File: src/rtl/cordic_ci_issuer.sv
// cordic_ci_issuer
// Streams 32-bit angle words from a valid/ready source into a small FIFO.
// Issues them one at a time to a variable-latency CORDIC custom-instruction
// accelerator over the start/dataa/done/result handshake, and presents each
// captured result on a valid/ready output.
// A watchdog aborts and resets an accelerator that never signals done, so
// the accelerator can be exercised and timed on hardware without a CPU.
module cordic_ci_issuer #(
    parameter int DATA_W     = 32,
    parameter int RES_W      = 21,
    parameter int FIFO_DEPTH = 4,
    parameter int TIMEOUT    = 255
) (
    input  logic              clock,
    input  logic              reset,
    input  logic              in_valid,
    output logic              in_ready,
    input  logic [DATA_W-1:0] in_data,
    output logic              ci_clk_en,
    output logic              ci_reset,
    output logic              ci_start,
    output logic [DATA_W-1:0] ci_dataa,
    input  logic              ci_done,
    input  logic [RES_W-1:0]  ci_result,
    output logic              out_valid,
    input  logic              out_ready,
    output logic [RES_W-1:0]  out_data,
    output logic              out_timeout,
    output logic              busy,
    output logic              err_sticky
);

    localparam int PTR_W = (FIFO_DEPTH > 1) ? $clog2(FIFO_DEPTH) : 1;
    localparam int CNT_W = PTR_W + 1;
    localparam logic [CNT_W-1:0] FULL_CNT = CNT_W'(FIFO_DEPTH);
    // The watchdog holds the number of completed WAIT cycles, so the abort
    // decision is taken in the WAIT cycle where it would reach TIMEOUT.
    localparam logic [15:0] WD_LAST = 16'(TIMEOUT - 1);

    typedef enum logic [1:0] {
        S_IDLE,
        S_ISSUE,
        S_WAIT,
        S_ABORT
    } state_t;

    state_t            state;

    logic [DATA_W-1:0] fifo_mem [FIFO_DEPTH];
    logic [PTR_W-1:0]  wr_ptr;
    logic [PTR_W-1:0]  rd_ptr;
    logic [CNT_W-1:0]  count;
    logic [15:0]       watchdog;

    logic              fifo_empty;
    logic              push;
    logic              pop;
    logic              slot_free;
    logic              capture;
    logic              timeout_hit;

    // Handshake qualifiers derived from registered state only
    assign fifo_empty  = (count == '0);
    assign in_ready    = (count != FULL_CNT);
    assign push        = in_valid && in_ready;
    // Output slot is free when empty or being drained this very cycle
    assign slot_free   = !out_valid || out_ready;
    assign pop         = (state == S_IDLE) && !fifo_empty && slot_free;
    // done is only meaningful while a request is outstanding
    assign capture     = ci_done && ((state == S_ISSUE) || (state == S_WAIT));
    // done in the last WAIT cycle beats the timeout
    assign timeout_hit = (state == S_WAIT) && !ci_done && (watchdog == WD_LAST);
    assign ci_reset    = reset || (state == S_ABORT);
    assign busy        = (state != S_IDLE) || !fifo_empty;

    // FIFO storage: data only, no reset needed
    always_ff @(posedge clock) begin
        if (push) begin
            fifo_mem[wr_ptr] <= in_data;
        end
    end

    // FIFO pointers and occupancy; power-of-two depth wraps pointers naturally
    always_ff @(posedge clock or posedge reset) begin
        if (reset) begin
            wr_ptr <= '0;
            rd_ptr <= '0;
            count  <= '0;
        end else begin
            if (push) begin
                wr_ptr <= wr_ptr + 1'b1;
            end
            if (pop) begin
                rd_ptr <= rd_ptr + 1'b1;
            end
            case ({push, pop})
                2'b10:   count <= count + 1'b1;
                2'b01:   count <= count - 1'b1;
                default: count <= count;
            endcase
        end
    end

    // Accelerator clock runs in every cycle once reset is released
    always_ff @(posedge clock or posedge reset) begin
        if (reset) begin
            ci_clk_en <= 1'b0;
        end else begin
            ci_clk_en <= 1'b1;
        end
    end

    // Issue FSM with registered strobe, operand, result slot and error flag
    always_ff @(posedge clock or posedge reset) begin
        if (reset) begin
            state       <= S_IDLE;
            ci_start    <= 1'b0;
            ci_dataa    <= '0;
            watchdog    <= '0;
            out_valid   <= 1'b0;
            out_data    <= '0;
            out_timeout <= 1'b0;
            err_sticky  <= 1'b0;
        end else begin
            ci_start <= 1'b0;
            // A capture below overrides this drain in the same cycle
            if (out_valid && out_ready) begin
                out_valid <= 1'b0;
            end
            case (state)
                S_IDLE: begin
                    if (pop) begin
                        ci_dataa <= fifo_mem[rd_ptr];
                        ci_start <= 1'b1;
                        state    <= S_ISSUE;
                    end
                end
                S_ISSUE: begin
                    watchdog <= '0;
                    if (capture) begin
                        out_data    <= ci_result;
                        out_timeout <= 1'b0;
                        out_valid   <= 1'b1;
                        state       <= S_IDLE;
                    end else begin
                        state <= S_WAIT;
                    end
                end
                S_WAIT: begin
                    watchdog <= watchdog + 1'b1;
                    if (capture) begin
                        out_data    <= ci_result;
                        out_timeout <= 1'b0;
                        out_valid   <= 1'b1;
                        state       <= S_IDLE;
                    end else if (timeout_hit) begin
                        out_data    <= '0;
                        out_timeout <= 1'b1;
                        out_valid   <= 1'b1;
                        err_sticky  <= 1'b1;
                        state       <= S_ABORT;
                    end
                end
                S_ABORT: begin
                    state <= S_IDLE;
                end
                default: begin
                    state <= S_IDLE;
                end
            endcase
        end
    end

endmodule
File: config.mk
export PLATFORM = ihp-sg13g2
export DESIGN_NAME = cordic_ci_issuer
export DESIGN_NICKNAME = d
export VERILOG_FILES = /design/src/rtl/cordic_ci_issuer.sv
export SDC_FILE = /design/constraint.sdc
export NUM_CORES = 1
export LEC_CHECK = 0
export BUFFER_PORTS_ARGS = -buffer_cell sg13g2_buf_2
export CORE_MARGIN = 22
export CORE_UTILIZATION = 58
export CTS_CLUSTER_SIZE = 4
export DETAILED_ROUTE_END_ITERATION = 8
export GPL_TIMING_DRIVEN = 0
export MAX_ROUTING_LAYER = Metal4
export PLACE_DENSITY_LB_ADDON = 0.12
export RECOVER_POWER = 25
export SYNTH_ARGS = -nofsm -noshare
export SYNTH_HDL_FRONTEND = slang
export SYNTH_SLANG_ARGS = --single-unit
export TNS_END_PERCENT = 5
File: constraint.sdc
create_clock -name clock -period 2 [get_ports clock]
set_input_delay 0.2 -clock clock [delete_from_list [all_inputs] [get_ports clock]]
set_output_delay 0.2 -clock clock [all_outputs]
set_load 0.01 [all_outputs]
== Word level (Yosys, flattened, before mapping) ==
Memory sizes are Yosys's and may differ from the RTL's. A register that Yosys moved wholly into a read port is not among the register bits.
Index checks and enable logic that the tools add are counted.
Widths: inputs -> output; s select.

* Logic and storage cells: 75
* Memory bits (writable): 128
* Output and inout port bits: 61
* Memories: 1
* Input bits: 58
* Flip-flop bits (word level): 51

{| class="wikitable"
|+ Memories
! name !! words !! width !! read ports !! clocked after Yosys merged registers in !! wr ports !! line !! RTL
|-
| fifo_mem || 4 || 32 || 1 || 1 || 1 || 49 || <nowiki>logic [DATA_W-1:0] fifo_mem [FIFO_DEPTH];</nowiki>
|}

* Add/sub/neg operators: 5
* Equal/unequal tests: 10
* Bitwise operators: 1
* Muxes and demuxes: 24
* Reductions and logical operators: 23

{| class="wikitable"
|+ Operators with widths
! kind !! number
|-
| $mux 21 || 3
|-
| $pmux 21 s2 || 1
|-
| $pmux 16 s2 || 1
|-
| $add 16x1->16 const B || 1
|-
| $eq 16x8->1 const B || 1
|-
| $mux 1 || 11
|-
| $mux 2 || 4
|-
| $pmux 2 s4 || 1
|-
| $logic_and 1x1->1 || 7
|-
| $eq 2x2->1 const B || 3
|-
| $ne 3x3->1 const B || 2
|-
| $pmux 3 s2 || 1
|-
| $reduce_and 3->1 || 2
|-
| $reduce_bool 2->1 || 3
|-
| $add 2x1->2 const B || 2
|-
| $eq 2x1->1 const B || 2
|-
| $logic_or 1x1->1 || 4
|-
| $ne 2x2->1 const B || 2
|-
| $pmux 1 s2 || 2
|-
| $reduce_and 2->1 || 2
|-
| $add 3x1->3 const B || 1
|-
| $logic_not 1->1 || 3
|-
| $logic_not 3->1 || 1
|-
| $sub 3x1->3 const B || 1
|-
| other kinds (2) || 2
|}

== Longest topological paths before layout ==
Gate-level depths: netlist of run 1.

* Depth after elaboration: 6
* Gate-level depth with buffers: 7

== Least setup slack after synthesis of run 1 ==
OpenSTA, ideal clock, no wires.

* Path type: in2out
* Start: in reset
* End: out ci_reset
* Setup slack: 0.146 ns
* Cell stages on the path: 2
* Data required time: 1.800 ns
* Path buffers: 0
* Arrival: 1.654 ns
* Path through: inv_1 -> o21ai_1

* Longest elaborated chain between the ends: 1

{| class="wikitable"
|+ Ends and longest elaborated chain
! what !! line !! RTL
|-
| start: declaration || 15 || <nowiki>input logic reset,</nowiki>
|-
| $logic_or 1x1->1 || 73 || <nowiki>assign ci_reset = reset || (state == S_ABORT);</nowiki>
|-
| end: declaration || 20 || <nowiki>output logic ci_reset,</nowiki>
|}

Every way passes these cells.

== Worst setup path after layout of run 1 ==
* Start: reg watchdog[4]
* End: reg out_data[15]

* Longest elaborated chain between the ends: 4

{| class="wikitable"
|+ Ends and longest elaborated chain
! what !! line !! RTL
|-
| start: declaration || 53 || <nowiki>logic [15:0] watchdog;</nowiki>
|-
| start signal: assignment || 150 || <nowiki>watchdog <= watchdog + 1'b1;</nowiki>
|-
| $eq 16x8->1 || 72 || <nowiki>assign timeout_hit = (state == S_WAIT) && !ci_done && (watchdog == WD_LAST);</nowiki>
|-
| $logic_and 1x1->1 || 72 ||
|-
| $ne 3x3->1 (no source line) || n/a ||
|-
| $reduce_and 3->1 (no source line) || n/a ||
|-
| end signal: assignment || 141 || <nowiki>out_data <= ci_result;</nowiki>
|-
| end signal: assignment || 152 || <nowiki>out_data <= ci_result;</nowiki>
|-
| end: declaration || 27 || <nowiki>output logic [RES_W-1:0] out_data,</nowiki>
|}

Every way passes these cells.
A chain may end at the register's enable or synchronous reset.

==> results of run 1 <==
cell usage in the layout, fill, tap and decap left out, drive strengths merged, types with 3 or more instances in the layout:
cell,count
nand3,18
xnor2,5
nand2b,4
nand4,9
nor3,6
a21oi,15
mux4,32
and4,3
and2,5
nand3b,3
o21ai,37
nor2b,5
dfrbpq,211
inv,16
nand2,56
nor4,7
nor2,8
buf,284
mux2,165
tiehi,129
per-layer routing:
metal	GRT usage, %	vias to the layer above	wire length, um
Metal1	-	3211	-
Metal2	24.9	2908	18000
Metal3	13.7	104	13600
Metal4	0	0	453
Metal5	-	-	0
area by class of cell:
cell class	instances	area (um^2)	area share, %
Sequential cell	211	10300	46.9
Tie cell	129	936	4.25
Multi-Input combinational cell	390	6000	27.2
Timing Repair Buffer	168	1360	6.15
Buffer	51	566	2.57
Clock inverter	1	5.44	0.0247
Clock buffer	65	2750	12.5
Inverter	15	85.3	0.387
how the worst min path moves through the flow:
stage,cells after the start,end,from
finish,3,out_data[8],ci_result[8]
global route,3,out_data[19],ci_result[19]
CTS,3,out_data[1],ci_result[1]
detailed placement,2,out_data[16],out_data[16]
global placement,2,out_data[18],out_data[18]
floorplan,1,state[1],ci_done
cells by family after synthesis:
group / count (synthesis)
and+or+nand+nor: 130
other: 1
DFF: 211
buffers and inverters: 66
AOI/OAI and AO/OA: 56
xor gates and xnor gates: 7
muxes: 197
power groups by stage:
stage          Combinational [mW]  Clock, mW  Sequential, mW
3_5_place_dp                 4.86          0            9.19
3_3_place_gp                 4.57          0            9.11
5_1_grt                      5.17       6.15            9.29
2_1_floorplan                3.42          0            9.06
6_report                     4.80       5.95            9.15
4_1_cts                      4.92       5.98            9.17
sequential cells by signal, summed over array words and instances (netlist names):
signal / cells
ci_start: 1
watchdog: 16
err_sticky: 1
rd_ptr: 2
wr_ptr: 2
out_data: 21
out_timeout: 1
ci_dataa: 32
count: 3
fifo_mem: 128
out_valid: 1
ci_clk_en: 1
state: 2
metrics by stage:
step / utilization, % / power [mW] / cell area [um^2] / hold WS (ps)
after floorplan: - / 12.5 / 17900 / 253
after global placement: 65.4 / 13.7 / 19000 / 282
after detailed placement: 66.6 / 14.1 / 19400 / 285
after CTS: 76.1 / 20.1 / 22100 / 24.3
after global routing: 75.8 / 20.6 / 22000 / 21.7
final: 75.8 / 19.9 / 22000 / 39.4
worst min-delay path, delay by kind of cell:
kind / cells / cell delay [ps]
AO/OA/AOI/OAI: 1 / 40
buffers and inverters: 1 / 60
AND/OR/NAND/NOR: 1 / 30
==> results_dict.tcl, run 1 <==
set metrics [dict create \
    final.setup.tns_ps 0 \
    ir_drop_mv 7.20 \
    synth_top_area_cell "dfrbpq_1" \
    die_h_um 215 \
    startpoint_type "flop" \
    track_usage_pct 12.9 \
    synth_warnings 1 \
    cts_made_buffers 62 \
    p_per_area_nw_per_um2 903 \
    drt-initial-drc-count 268 \
    num_vias 6223 \
    synth_mux_area_share_pct 24.8 \
    synth_comb_area_leader "multiplexers" \
    area_growth_pct 29.6 \
    wl_mm 32.0 \
    yosysTopAreaCellShare_pct 60.8 \
    grt_pass1_vias 6734 \
    clock_sinks 211 \
    avgViaCountPerCell 6.04 \
    drive_gt1_share_pct 17.4 \
    cp_num_cells 8 \
    wl_per_cell_um 31.0 \
    path_clk_slew_ps 20 \
    avgSynthCellArea_um2 25.5 \
    taps 0 \
    setup_ws_ps 295 \
    drt-pass1-iter-count 4 \
    final_cells 1030 \
    grt_first_pass_wirelength_mm 49.1 \
    p_comb_share_pct 24.1 \
    coreArea_um2 29100 \
    crit_path_top_delay_cell "nor4_2" \
    fp-row-count 45 \
    fmax_mhz 587 \
    r2r_cells 8 \
    period_needed_ps 1700 \
    finalSetupViolations 0 \
    finalCritPeriodShare_pct 85.2 \
    ctsHoldBuffers 0 \
    synth.top_cells.by_area "dfrbpq_1, mux2_1, mux4_1" \
    hp-class "primary input to flop" \
    status "complete, no violations" \
    n_fill_cell 1085 \
    critPathTopFamily "buffers and inverters" \
    arrival_ps 1890 \
    antenna_found_initial 0 \
    skew_ps 9.12 \
    cp_max_fo 8 \
    die_w_um 215 \
    synth-simple-area-share_pct 6.83 \
    crit_buf_inv 5 \
    cts.htree.levels 3 \
    netSwitchingFraction_pct 21.5 \
    endpoint "out_data[15]" \
    startpoint "watchdog[4]" \
    syn_area_um2 17000 \
    ctsRootBufferMaster "buf_8" \
    clkPwrFrac_pct 29.9 \
    pre_cts_ws_ps 318 \
    hold_viol_final 0 \
    synth_commonest_cells "dfrbpq_1, mux2_1, nand2_1" \
    critPathKind "flop to flop" \
    cts_resized 0 \
    ys_seq_area_share_pct 60.8 \
    cts_tree "done" \
    timing.rr.start "watchdog[4]" \
    drcViolationCount 0 \
    drv_slew 0 \
    pwr-share-seq_pct 46.0 \
    io_buffers 118 \
    drv_fanout 0 \
    p_int_mw 15.6 \
    timing.rr.end "out_data[15]" \
    antenna_left 0 \
    yosysMostFrequentCell "dfrbpq_1" \
    gp_congestion 0.655 \
    ys.flop_type "dfrbpq_1" \
    grt_overflow_total 0 \
    place_hpwl_mm 24.0 \
    reg2reg_slack_ps 300 \
    boundaryPins 119 \
    cts_buffer_depth 3 \
    dp.cells 964 \
    num_antenna_cells 0 \
    die_area_um2 46300 \
    cts_setup_buffers 0 \
    synth_cells 668 \
    slowest_delay_ps 400 \
    yosys.cell_types.count 35 \
    relSlewSlack_pct 82.2 \
    grt_start_max_net_pins 9 \
    required_ps 2190 \
    start_util_pct 58.5 \
    crit_chain "buf_8 > buf_1 > nand4_1 > buf_2 > nor4_2 > buf_8 > buf_1 > o21ai_1" \
    synth_compound_area_share_pct 3.11 \
    netSwitchingPower_mw 4.28 \
    final_nets 1086 \
    yosys_register_bits 211 \
    synth_xor_area_share_pct 0.598 \
    tightest_slew_ps 446 \
    rsz0062_at_grt "no" \
    end_kind "flop" \
    clk_latency_ps 330 \
    drv_cap 0 \
    leakagePower_nw 646 \
]
Power figures use the tool's default switching activity.
==> run 2, diff against run 1 <==
PLACE_DENSITY = 0.82   (was default)
PLACE_DENSITY_LB_ADDON = default   (was 0.12)
==> run 2 against run 1 <==
Routed wire length shrank 2.6%. Combinational power is essentially flat. Setup slack lost 16 ps. Cell count is essentially flat. Power shrank 0.16%.
==> results_dict.tcl, run 2 (synthesis results as in run 1) <==
set metrics [dict create \
    io_buffers 118 \
    regMostFlops "fifo_mem" \
    clkPwrFrac_pct 29.9 \
    arrival_ps 1910 \
    num_vias 6080 \
    status "complete, no violations" \
    coreArea_um2 29100 \
    fin_hold_ws_ps 33.1 \
    cts_resized 0 \
    avgViaCountPerCell 5.90 \
    start_util_pct 58.5 \
    path_clk_slew_ps 20 \
    taps 0 \
    relSlewSlack_pct 81.6 \
    fp-row-count 45 \
    final_nets 1087 \
    cts_tree "done" \
    track_usage_pct 12.7 \
    antenna_found_initial 0 \
    required_ps 2190 \
    finalSetupViolations 0 \
    use_metal3_pct 13.6 \
    p_int_mw 15.6 \
    end_kind "flop" \
    leakagePower_nw 646 \
    p_total_mw 19.9 \
    area_growth_pct 29.7 \
    use_metal2_pct 24.1 \
    rsz0062_at_grt "no" \
    cts_made_buffers 62 \
    slowest_delay_ps 410 \
    num_antenna_cells 0 \
    critPathKind "flop to flop" \
    drcViolationCount 0 \
    period_needed_ps 1720 \
    grt_pass1_vias 6504 \
    crit_chain "buf_8 > buf_1 > nand4_1 > buf_2 > nor4_2 > buf_8 > buf_1 > o21ai_1" \
    setup_ws_ps 280 \
    largest_reg_flops 128 \
    top_usage_layer "Metal2" \
    reg2reg_slack_ps 280 \
    cts.htree.levels 3 \
    drv_cap 0 \
    drt-pass1-iter-count 4 \
    final_common_cell "dfrbpq_1" \
    ctsRootBufferMaster "buf_8" \
    drt-initial-drc-count 199 \
    p_per_area_nw_per_um2 901 \
    wl_per_cell_um 30.2 \
    clock_sinks 211 \
    pre_cts_ws_ps 273 \
    drv_slew 0 \
    gp_congestion 0.655 \
    drv_fanout 0 \
    dp.cells 965 \
    die_area_um2 46300 \
    finalInstanceArea_um2 22100 \
    netSwitchingPower_mw 4.24 \
    cp_max_fo 8 \
    wl_mm 31.2 \
    finalCritPeriodShare_pct 86.0 \
    pwr-share-seq_pct 46.1 \
    p_comb_share_pct 24.0 \
    cts_setup_buffers 0 \
    n_fill_cell 1083 \
    clk_latency_ps 320 \
    globalRoutemetal4Util_pct 0 \
    die_w_um 215 \
    crit_path_top_delay_cell "nor4_2" \
    netSwitchingFraction_pct 21.3 \
    top_regs "fifo_mem: 128 flops, ci_dataa: 32 flops, out_data: 21 flops" \
    hp-class "primary input to flop" \
    die_h_um 215 \
    layout_common_cells "dfrbpq_1, mux2_1, tiehi" \
    skew_ps 8.26 \
    fmax_mhz 581 \
    tightest_slew_ps 460 \
    drive_gt1_share_pct 17.7 \
    antenna_left 0 \
    ir_drop_mv 6.15 \
    hold_viol_final 0 \
    grt_first_pass_wirelength_mm 48.2 \
    grt_overflow_total 0 \
    cts_buffer_depth 3 \
    boundaryPins 119 \
    final_cells 1031 \
    place_hpwl_mm 22.6 \
    ctsHoldBuffers 0 \
    grt_start_max_net_pins 9 \
    place_area_um2 19400 \
    startpoint_type "flop" \
]
run 2: cell count changes in the layout (fill, tap and decap cells not counted):
| cell | delta |
|---|---|
| buf_2 | +4 |
| buf_1 | -3 |
run 2: worst max-delay path: cells and delay by family, from the launching register on:
family	cells	cell delay, ps
AO/OA/AOI/OAI	1	120
flip-flops	1	180
AND/OR/NAND/NOR	2	560
buffers and inverters	5	720
run 2: worst paths after layout:
path                                   start      endpoint  cells past startpoint
worst max-delay path             watchdog[4]   out_data[7]                      8
worst min-delay path                 ci_done      state[1]                      2
worst max register to register   watchdog[4]   out_data[7]                      8
worst min register to register  out_data[10]  out_data[10]                      2
max in group asynchronous              reset  out_data[11]                      7
min in group asynchronous              reset  ci_dataa[20]                      4
run 2: cell type report:
cell class / instances / area [um^2] / area share, %
sequential: 211 / 10300 / 46.9
timing repair buffer: 169 / 1370 / 6.21
clock buffer: 65 / 2750 / 12.5
multi-input combinational: 390 / 6000 / 27.2
tie: 129 / 936 / 4.25
buffer: 51 / 566 / 2.57
clock inverter: 1 / 5.44 / 0.0247
inverter: 15 / 85.3 / 0.387
run 2: through the flow:
stage               utilization [%]  TNS, ps
floorplan                         -        0
global placement               65.4   -47160
detailed placement             66.6        0
CTS                            76.1        0
global route                   75.9        0
finish                         75.9        0
run 2: power by group through the flow:
stage / combinational (mW) / clock, mW / sequential [mW]
after CTS: 4.89 / 5.97 / 9.17
after floorplan: 3.42 / 0 / 9.06
after global placement: 4.56 / 0 / 9.14
final: 4.77 / 5.95 / 9.15
after detailed placement: 4.84 / 0 / 9.18
after global routing: 5.17 / 6.14 / 9.31
run 2: metal layers:
layer | vias up | routed length [um]
Metal1 | 3220 | -
Metal4 | 0 | 381
Metal2 | 2762 | 17600
Metal5 | - | 0
Metal3 | 98 | 13200
==> run 3, diff against run 2 <==
BUFFER_PORTS_ARGS = default   (was -buffer_cell sg13g2_buf_2)
CORE_UTILIZATION = 60   (was 58)
DONT_BUFFER_PORTS = 1   (was default)
PLACE_DENSITY = 0.8   (was 0.82)
==> run 3 against run 2 <==
Routed wire length grew 13%. Critical path type unchanged. Power shrank 0.24%. Global-route usage grew 1.4 points. Register-to-register slack lost 30 ps. Count of clock-buffer cells in the layout is the same. Non-clock buffer count shrank 37. Critical path depth is the same. Clock power is essentially flat. Sequential power grew 2.7%. Cell count shrank 3.6%. Sequential cell count is the same. Core utilization grew 4.3 points.
==> results_dict.tcl, run 3 (synthesis results as in run 1) <==
set metrics [dict create \
    fin_hold_ws_ps 17.5 \
    die_h_um 212 \
    skew_ps 8.07 \
    timing.rr.end "out_data[16]" \
    final.setup.tns_ps 0 \
    cts_setup_buffers 0 \
    pre_cts_ws_ps 306 \
    place_hpwl_mm 23.1 \
    top_usage_layer "Metal2" \
    gp_congestion 0.702 \
    end_kind "flop" \
    ctsRootBufferMaster "buf_8" \
    wl_per_cell_um 35.6 \
    startpoint_type "flop" \
    cts_resized 0 \
    path_clk_slew_ps 20 \
    grt_first_pass_wirelength_mm 52.0 \
    p_total_mw 19.8 \
    drv_slew 0 \
    globalRoutemetal4Util_pct 0.227 \
    coreArea_um2 27900 \
    cp_max_fo 8 \
    setup_ws_ps 247 \
    hp-class "primary input to flop" \
    reg2reg_slack_ps 250 \
    drv_cap 0 \
    num_antenna_cells 0 \
    io_buffers 0 \
    finalCritPeriodShare_pct 87.7 \
    tightest_slew_ps 472 \
    hold_viol_final 0 \
    hold_start "in_data[3]" \
    final_cells 994 \
    grt_start_max_net_pins 11 \
    clock_sinks 211 \
    wl_metal3_mm 14.8 \
    finalInstanceArea_um2 22400 \
    final_core_util_pct 80.1 \
    final_common_cell "dfrbpq_1" \
    ctsHoldBuffers 55 \
    cts_made_buffers 62 \
    rsz0062_at_grt "no" \
    cts_buffer_depth 3 \
    finalSetupViolations 0 \
    p_per_area_nw_per_um2 885 \
    drt-pass1-iter-count 4 \
    largest_reg_flops 128 \
    timing.rr.start "watchdog[4]" \
    drcViolationCount 0 \
    grt_overflow_total 0 \
    critPathKind "flop to flop" \
    dp.cells 842 \
    drt-initial-drc-count 287 \
    arrival_ps 1940 \
    fp-row-count 44 \
    track_usage_pct 14.1 \
    start_util_pct 60.8 \
    boundaryPins 119 \
    antenna_found_initial 0 \
    wl_metal4_mm 1.01 \
    status "complete, no violations" \
    top_regs "fifo_mem: 128 flops, ci_dataa: 32 flops, out_data: 21 flops" \
    layout_common_cells "dfrbpq_1, mux2_1, tiehi" \
    area_growth_pct 31.7 \
    relSlewSlack_pct 81.2 \
    fmax_mhz 570 \
    drv_fanout 0 \
    period_needed_ps 1750 \
    r2r_cells 8 \
    avgViaCountPerCell 6.29 \
    taps 0 \
    required_ps 2190 \
    final_nets 1050 \
    clk_latency_ps 320 \
    wl_metal2_mm 19.6 \
    regMostFlops "fifo_mem" \
    leakagePower_nw 586 \
    cts_tree "done" \
    drive_gt1_share_pct 10.6 \
    antenna_left 0 \
    use_metal2_pct 26.6 \
    use_metal3_pct 15.1 \
    ir_drop_mv 11.9 \
    hold_path_end "fifo_mem[2][3]" \
    grt_pass1_vias 6603 \
    wl_mm 35.3 \
    num_vias 6254 \
    cts.htree.levels 3 \
    min_path_cells 1 \
    place_area_um2 18300 \
    die_area_um2 45100 \
    die_w_um 212 \
]
run 3: cell count changes in the layout (fill, tap and decap cells not counted), sizes merged:
| cell | before | now |
|---|---|---|
| buf | 285 | 166 |
| dlygate4sd3 | 0 | 82 |
run 3: where the power goes:
part	internal [mW]	switching, mW	total (mW)
Sequential	8.49	0.909	9.40
Combinational	2.65	1.80	4.45
Clock	4.35	1.61	5.97
run 3: layer usage:
layer | share of wire, % | up-vias
Metal2 | 55 | 2974
Metal1 | - | 3134
Metal5 | 0 | -
Metal3 | 42 | 146
Metal4 | 2.8 | 0
run 3: worst max-delay path by stage:
stage	endpoint	start	cells past startpoint
after floorplan	ci_clk_en	reset	1
final	out_data[16]	watchdog[4]	8
after global placement	ci_reset	reset	2
after detailed placement	ci_dataa[4]	count[0]	8
after global routing	out_data[20]	watchdog[4]	8
after CTS	ci_dataa[6]	count[0]	8
run 3: layout make-up:
class	count	area [um^2]
sequential	211	10300
multi-input combinational	390	6000
fill	870	5550
clock buffer	65	2750
timing repair buffer	132	1700
tie	129	936
buffer	51	566
inverter	15	85.3
clock inverter	1	5.44
run 3: critical path, stage by stage, from the launching register on:
cell and delay [ps]:
dfrbpq_1 180, buf_8 70, buf_1 150, nand4_1 140, buf_2 130, nor4_2 420
buf_8 180, buf_1 190, o21ai_1 130
